--- src/rtl/waiz_layer_sequencer.sv ---
// Control FSM for the dense MLP core: walks layers/neurons/inputs and emits ROM/RAM addresses plus MAC, bias, ReLU and write strobes.
// Optional build macro WAIZ_SEQ_PERF_EN adds the perf_cycles latency counter output.
module waiz_layer_sequencer #(
  parameter int WIDTH    = 16,
  parameter int NFRAC    = 10,
  parameter int N_LAYERS = 4,
  parameter int DIMS [N_LAYERS+1] = '{16, 64, 32, 32, 5},
  parameter int RD_LAT   = 1,
  parameter int W_AW     = 13,
  parameter int B_AW     = 8,
  parameter int A_AW     = 6
) (
  input  logic            clk,
  input  logic            reset,
  input  logic            input_ready,
  output logic            in_capture,
  output logic            busy,
  output logic            output_ready,
  output logic [1:0]      layer_idx,
  output logic [W_AW-1:0] w_addr,
  output logic [B_AW-1:0] b_addr,
  output logic [A_AW-1:0] act_rd_addr,
  output logic            act_rd_bank,
  output logic            mac_clr,
  output logic            mac_en,
  output logic            bias_en,
  output logic            relu_en,
  output logic            act_wr_en,
  output logic [A_AW-1:0] act_wr_addr
`ifdef WAIZ_SEQ_PERF_EN
  ,
  output logic [31:0]     perf_cycles
`endif
);

  // Handshake: input_ready is a start request accepted only in IDLE (in_capture
  // marks the accepting cycle); output_ready is a level held until the next accept.
  typedef enum logic [2:0] {S_IDLE, S_CLR, S_MAC, S_DRAIN, S_WB, S_DONE} state_t;

  localparam int       LI_W   = $clog2(N_LAYERS + 1);
  localparam logic [1:0] LAST_L = 2'(N_LAYERS - 1);
  // An out-of-range configuration never starts an inference.
  localparam bit       CFG_OK = (RD_LAT >= 1) && (RD_LAT <= 3) && (NFRAC < WIDTH);

  state_t            state_q, state_d;
  logic [A_AW-1:0]   i_q, i_d;
  logic [A_AW-1:0]   n_q, n_d;
  logic [1:0]        layer_q, layer_d;
  logic [1:0]        drain_q, drain_d;
  logic [W_AW-1:0]   w_ptr_q, w_ptr_d;
  logic [B_AW-1:0]   b_ptr_q, b_ptr_d;
  logic              fin_q, fin_d;
  logic              output_ready_q, output_ready_d;
  logic [RD_LAT-1:0] mac_pipe_q, mac_pipe_d;
  logic              mac_issue;
  logic [LI_W-1:0]   lidx_in, lidx_out;
  logic [A_AW-1:0]   last_i, last_n;

  assign lidx_in  = LI_W'(layer_q);
  assign lidx_out = lidx_in + LI_W'(1);
  assign last_i   = A_AW'(DIMS[lidx_in] - 1);
  assign last_n   = A_AW'(DIMS[lidx_out] - 1);

  always_comb begin
    state_d        = state_q;
    i_d            = i_q;
    n_d            = n_q;
    layer_d        = layer_q;
    drain_d        = drain_q;
    w_ptr_d        = w_ptr_q;
    b_ptr_d        = b_ptr_q;
    fin_d          = 1'b0;
    output_ready_d = output_ready_q;
    in_capture     = 1'b0;
    mac_issue      = 1'b0;
    case (state_q)
      S_IDLE: begin
        if (input_ready && CFG_OK) begin
          in_capture     = 1'b1;
          output_ready_d = 1'b0;
          state_d        = S_CLR;
          i_d            = '0;
          n_d            = '0;
          layer_d        = '0;
          drain_d        = '0;
          w_ptr_d        = '0;
          b_ptr_d        = '0;
        end
      end
      S_CLR: state_d = S_MAC;
      S_MAC: begin
        // Weights are laid out layer by layer, neuron-major, so the ROM
        // address is simply a running count of issued products.
        mac_issue = 1'b1;
        w_ptr_d   = w_ptr_q + W_AW'(1);
        if (i_q == last_i) begin
          i_d     = '0;
          state_d = S_DRAIN;
        end else begin
          i_d = i_q + A_AW'(1);
        end
      end
      S_DRAIN: begin
        if (drain_q == 2'(RD_LAT - 1)) begin
          drain_d = '0;
          state_d = S_WB;
        end else begin
          drain_d = drain_q + 2'd1;
        end
      end
      S_WB: begin
        b_ptr_d = b_ptr_q + B_AW'(1);
        state_d = S_CLR;
        if (n_q == last_n) begin
          n_d = '0;
          if (layer_q == LAST_L) state_d = S_DONE;
          else                   layer_d = layer_q + 2'd1;
        end else begin
          n_d = n_q + A_AW'(1);
        end
      end
      S_DONE: begin
        state_d = S_IDLE;
        fin_d   = 1'b1;
        layer_d = '0;
        w_ptr_d = '0;
        b_ptr_d = '0;
      end
      default: state_d = S_IDLE;
    endcase
    // A start accepted in the same cycle wins over the pending completion.
    if (fin_q && !in_capture) output_ready_d = 1'b1;
  end

  always_comb begin
    mac_pipe_d    = mac_pipe_q;
    mac_pipe_d[0] = mac_issue;
    for (int k = 1; k < RD_LAT; k++) mac_pipe_d[k] = mac_pipe_q[k-1];
  end

  always_ff @(posedge clk) begin
    if (reset) begin
      state_q        <= S_IDLE;
      i_q            <= '0;
      n_q            <= '0;
      layer_q        <= '0;
      drain_q        <= '0;
      w_ptr_q        <= '0;
      b_ptr_q        <= '0;
      fin_q          <= 1'b0;
      output_ready_q <= 1'b0;
      mac_pipe_q     <= '0;
    end else begin
      state_q        <= state_d;
      i_q            <= i_d;
      n_q            <= n_d;
      layer_q        <= layer_d;
      drain_q        <= drain_d;
      w_ptr_q        <= w_ptr_d;
      b_ptr_q        <= b_ptr_d;
      fin_q          <= fin_d;
      output_ready_q <= output_ready_d;
      mac_pipe_q     <= mac_pipe_d;
    end
  end

  assign busy         = (state_q == S_CLR) || (state_q == S_MAC) ||
                        (state_q == S_DRAIN) || (state_q == S_WB);
  assign output_ready = output_ready_q;
  assign layer_idx    = layer_q;
  assign w_addr       = w_ptr_q;
  assign b_addr       = b_ptr_q;
  assign act_rd_addr  = i_q;
  assign act_rd_bank  = layer_q[0];
  assign mac_clr      = (state_q == S_CLR);
  assign mac_en       = mac_pipe_q[RD_LAT-1];
  assign bias_en      = (state_q == S_WB);
  assign act_wr_en    = (state_q == S_WB);
  assign relu_en      = (state_q == S_WB) && (layer_q != LAST_L);
  assign act_wr_addr  = n_q;

`ifdef WAIZ_SEQ_PERF_EN
  logic [31:0] cnt_q, cnt_d;
  logic [31:0] perf_q, perf_d;

  // cnt_q equals the number of edges since the accepting edge, plus one.
  always_comb begin
    cnt_d  = in_capture ? 32'd1 : cnt_q + 32'd1;
    perf_d = perf_q;
    if (fin_q && !in_capture) perf_d = cnt_q;
  end

  always_ff @(posedge clk) begin
    if (reset) begin
      cnt_q  <= '0;
      perf_q <= '0;
    end else begin
      cnt_q  <= cnt_d;
      perf_q <= perf_d;
    end
  end

  assign perf_cycles = perf_q;
`endif

endmodule

--- config.mk ---
export PLATFORM = ihp-sg13g2
export DESIGN_NAME = waiz_layer_sequencer
export DESIGN_NICKNAME = d
export VERILOG_FILES = /design/src/rtl/waiz_layer_sequencer.sv
export SDC_FILE = /design/constraint.sdc
export NUM_CORES = 1
export LEC_CHECK = 0
export ABC_AREA = 1
export BUFFER_PORTS_ARGS = -buffer_cell sg13g2_buf_4
export CAP_MARGIN = 20
export CORE_MARGIN = 18
export CORE_UTILIZATION = 59
export CTS_CLUSTER_SIZE = 6
export DETAILED_ROUTE_END_ITERATION = 8
export GPL_ROUTABILITY_DRIVEN = 0
export PLACE_DENSITY = 0.94
export SKIP_CTS_REPAIR_TIMING = 1
export SYNTH_ARGS = -nofsm -noshare
export SYNTH_HDL_FRONTEND = slang
export SYNTH_SLANG_ARGS = --single-unit
--- constraint.sdc ---
create_clock -name clk -period 2.3 [get_ports clk]
set_input_delay 0 -clock clk [delete_from_list [all_inputs] [get_ports clk]]
set_output_delay 0 -clock clk [all_outputs]
set_load 0.005 [all_outputs]
==> results.sh <==
export IMPL_outcome="complete, no violations"
export IMPL_yosysWarnings=1
export IMPL_tns_ps=0
export IMPL_portBuffers=46
export IMPL_wl_metal4_um=240
export IMPL_rsz0062_at_grt="false"
export IMPL_r2r_cells=7
export IMPL_cts_tree="done"
export IMPL_max_freq_mhz=666.7
export IMPL_synth_top_cells_by_area="dfrbpq_1 54%, inv_1 6.2%, nor2_1 6.1%, nor3_1 5.6%, nand2_1 5.4%"
export IMPL_vias=1958
export IMPL_grt_pass1_wl_um=11760
export IMPL_vdd_drop_max_mv=2.775
export IMPL_worst_pin_slew_ps=273.9
export IMPL_yosysSeqAreaShare_pct=53.73
export IMPL_holdPathEnd="output_ready"
export IMPL_drt_iter0_drc=115
export IMPL_cts_max_path_buffers=2
export IMPL_hold_path_class="input port to register"
export IMPL_firstDrtPassIters=4
export IMPL_grt_pass1_vias=1953
export IMPL_synth_cell_types=28
export IMPL_grt_busiest_layer="Metal2"
export IMPL_worstPathRequired_ps=2390
export IMPL_design_area_um2=5073
export IMPL_cts_sinks=43
export IMPL_finalSetupViolations=0
export IMPL_min_from="input_ready"
export IMPL_drive_above_1_share_pct=17.53
export IMPL_fin_crit_ps=1500
export IMPL_hpwl_um=5842
export IMPL_power_total_uw=1905
export IMPL_grt_antenna_before_repair=0
export IMPL_n_antenna_cell=0
export IMPL_yosys_area_share_xor_xnor_pct=2.591
export IMPL_die_w_um=117.5
export IMPL_cp_max_fo=6
export IMPL_syn_cell_area_um2=3921
export IMPL_routed_wl_um=7248
export IMPL_clock_skew_final_ps=3.313
export IMPL_drcViolationCount=0
export IMPL_die_area_um2=13810
export IMPL_final_common_cell="buf_4"
export IMPL_tap_cells=0
export IMPL_hold_depth=4
export IMPL_overflow=0
export IMPL_startpoint_type="register"
export IMPL_rows=21
export IMPL_muxShareOfSynthArea_pct=0
export IMPL_power_density_nw_per_um2=375.6
export IMPL_slew_viol_final=0
export IMPL_maxCapViolations=0
export IMPL_final_cell_mix="55 x buf_4, 50 x inv_1, 43 x dfrbpq_1, 43 x tiehi, 33 x nor2_1"
export IMPL_reg2reg_slack_ps=800
export IMPL_yosysTopAreaCellShare_pct=53.73
export IMPL_synthToLayoutAreaGrowth_pct=29.38
export IMPL_cpPeakStageDelay_ps=250
export IMPL_cpMostUsedCell="nand3_1"
export IMPL_drv_fanout=0
export IMPL_cts_inserted_buffers=9
export IMPL_ctsHtreeMaxLevel=3
export IMPL_final_util_pct=78.78
export IMPL_fp_dieH_um=117.5
export IMPL_synth_simple_gate_area_share_pct=26.75
export IMPL_hold_violations=0
export IMPL_cts_root_buf="buf_4"
export IMPL_start_util_pct=60.89
export IMPL_num_nets_final=365
export IMPL_setup_ws_ps=800.0
export IMPL_syn_avg_cell_area_um2=15.02
export IMPL_crit_path_end_kind="register"
export IMPL_avgRoutedWirePerCell_um=19.86
export IMPL_grtUsagemetal2_pct=20.99
export IMPL_ys_seq_elements=43
export IMPL_metal3_usage_pct=10.79
export IMPL_wl_metal3_um=2909
export IMPL_crit_slowest_cell="nor4_2"
export IMPL_arrival_ps=1590
export IMPL_synth_ff_type="dfrbpq_1"
export IMPL_postRouteAntennaNets=0
export IMPL_r2r_start="state_q[1]"
export IMPL_wl_metal2_um=4097
export IMPL_grt_start_max_net_pins=9
export IMPL_path_clk_slew_ps=40
export IMPL_synthCells=261
export IMPL_r2r_end="w_addr[10]"
export IMPL_slew_headroom_pct=89.08
export IMPL_fin_crit_sh_pct=65.22
export IMPL_vias_per_cell=5.364
export IMPL_clock_latency_ps=230
export IMPL_postPlaceCellArea_um2=4899
export IMPL_post_place_ws_ps=859.4
export IMPL_yosysTopAreaCell="dfrbpq_1"
export IMPL_criticalPathCategory="register to register"
export IMPL_use_metal4_pct=0.1037
export IMPL_synth_comb_area_leader="simple AND/OR/NAND/NOR gates"
export IMPL_filler_cell_count=266
export IMPL_ioPinCount=47
export IMPL_path_cells="nor2_2 > nand3_1 > nand3_1 > nand3_1 > nor4_2 > nor2_1 > nor3_1"
export IMPL_power_leakage_uw=0.1183
export IMPL_synth_compound_area_share_pct=9.529
export IMPL_grtUsageTotal_pct=7.628
export IMPL_coreArea_um2=6439
area by class of cell:
cell class                 count  area (µm²)  area share [%]
clock buffer                   9       130.6           2.575
tie                           43       312.1           6.152
clock inverter                 5       27.22          0.5365
multi-input combinational    167        1524           30.04
inverter                      46       252.2           4.971
sequential                    43        2107           41.52
timing repair buffer          52       720.3           14.20
cells by family after synthesis:
logic type,count (synthesis)
xor+xnor,7
other cells,1
buf+inv,50
flops,43
simple gates,123
compound gates,37
metal layers:
metal | vias to the layer above | share of wire (%)
Metal5 | - | 0
Metal1 | 1047 | -
Metal3 | 59 | 40
Metal2 | 852 | 57
Metal4 | 0 | 3.3
sequential cells by signal, indices dropped and copies added (netlist names), 2 cells and up:
signal and cells:
b_addr 8, drain_q 2, act_rd_addr 6, w_addr 13, layer_idx 2, act_wr_addr 6, state_q 3
stage by stage:
step                instances  hold WS (ps)
finish                    365         114.2
global route              365         121.9
CTS                       364        -79.74
detailed placement        350         166.5
global placement          350         165.7
floorplan                 303         58.44
how the worst max path moves through the flow:
stage | startpoint | end | slack, ps | cells past startpoint
global placement | state_q[1] | w_addr[10] | 930 | 7
floorplan | state_q[1] | w_addr[11] | 1130 | 9
CTS | state_q[1] | w_addr[10] | 820 | 7
detailed placement | state_q[1] | w_addr[10] | 860 | 7
finish | state_q[1] | w_addr[10] | 800 | 7
global route | state_q[1] | layer_idx[1] | 670 | 11
critical path: cells and delay by family, from the launching register on:
family           cells  cell delay (ps)
AND/OR/NAND/NOR      7             1140
flip-flops           1              230
synth_stat cells, types with 2 or more instances:
cell type  count
nand2_2        3
a21oi_1       17
dfrbpq_1      43
xnor2_1        4
inv_1         45
nor4_1         3
nor2b_1        4
nand2_1       29
nand3_1       15
nor2_2         2
nor2_1        33
nor3_1        24
buf_1          3
nand2b_1       4
xor2_1         3
o21ai_1       10
a221oi_1       5
a22oi_1        4
where the power goes:
part           total [µW]  internal (µW)  switching, µW
Clock                 313            150            163
Sequential           1130           1090           43.5
Combinational         460            179            281
Note: power is estimated with default switching activity, not from simulation.
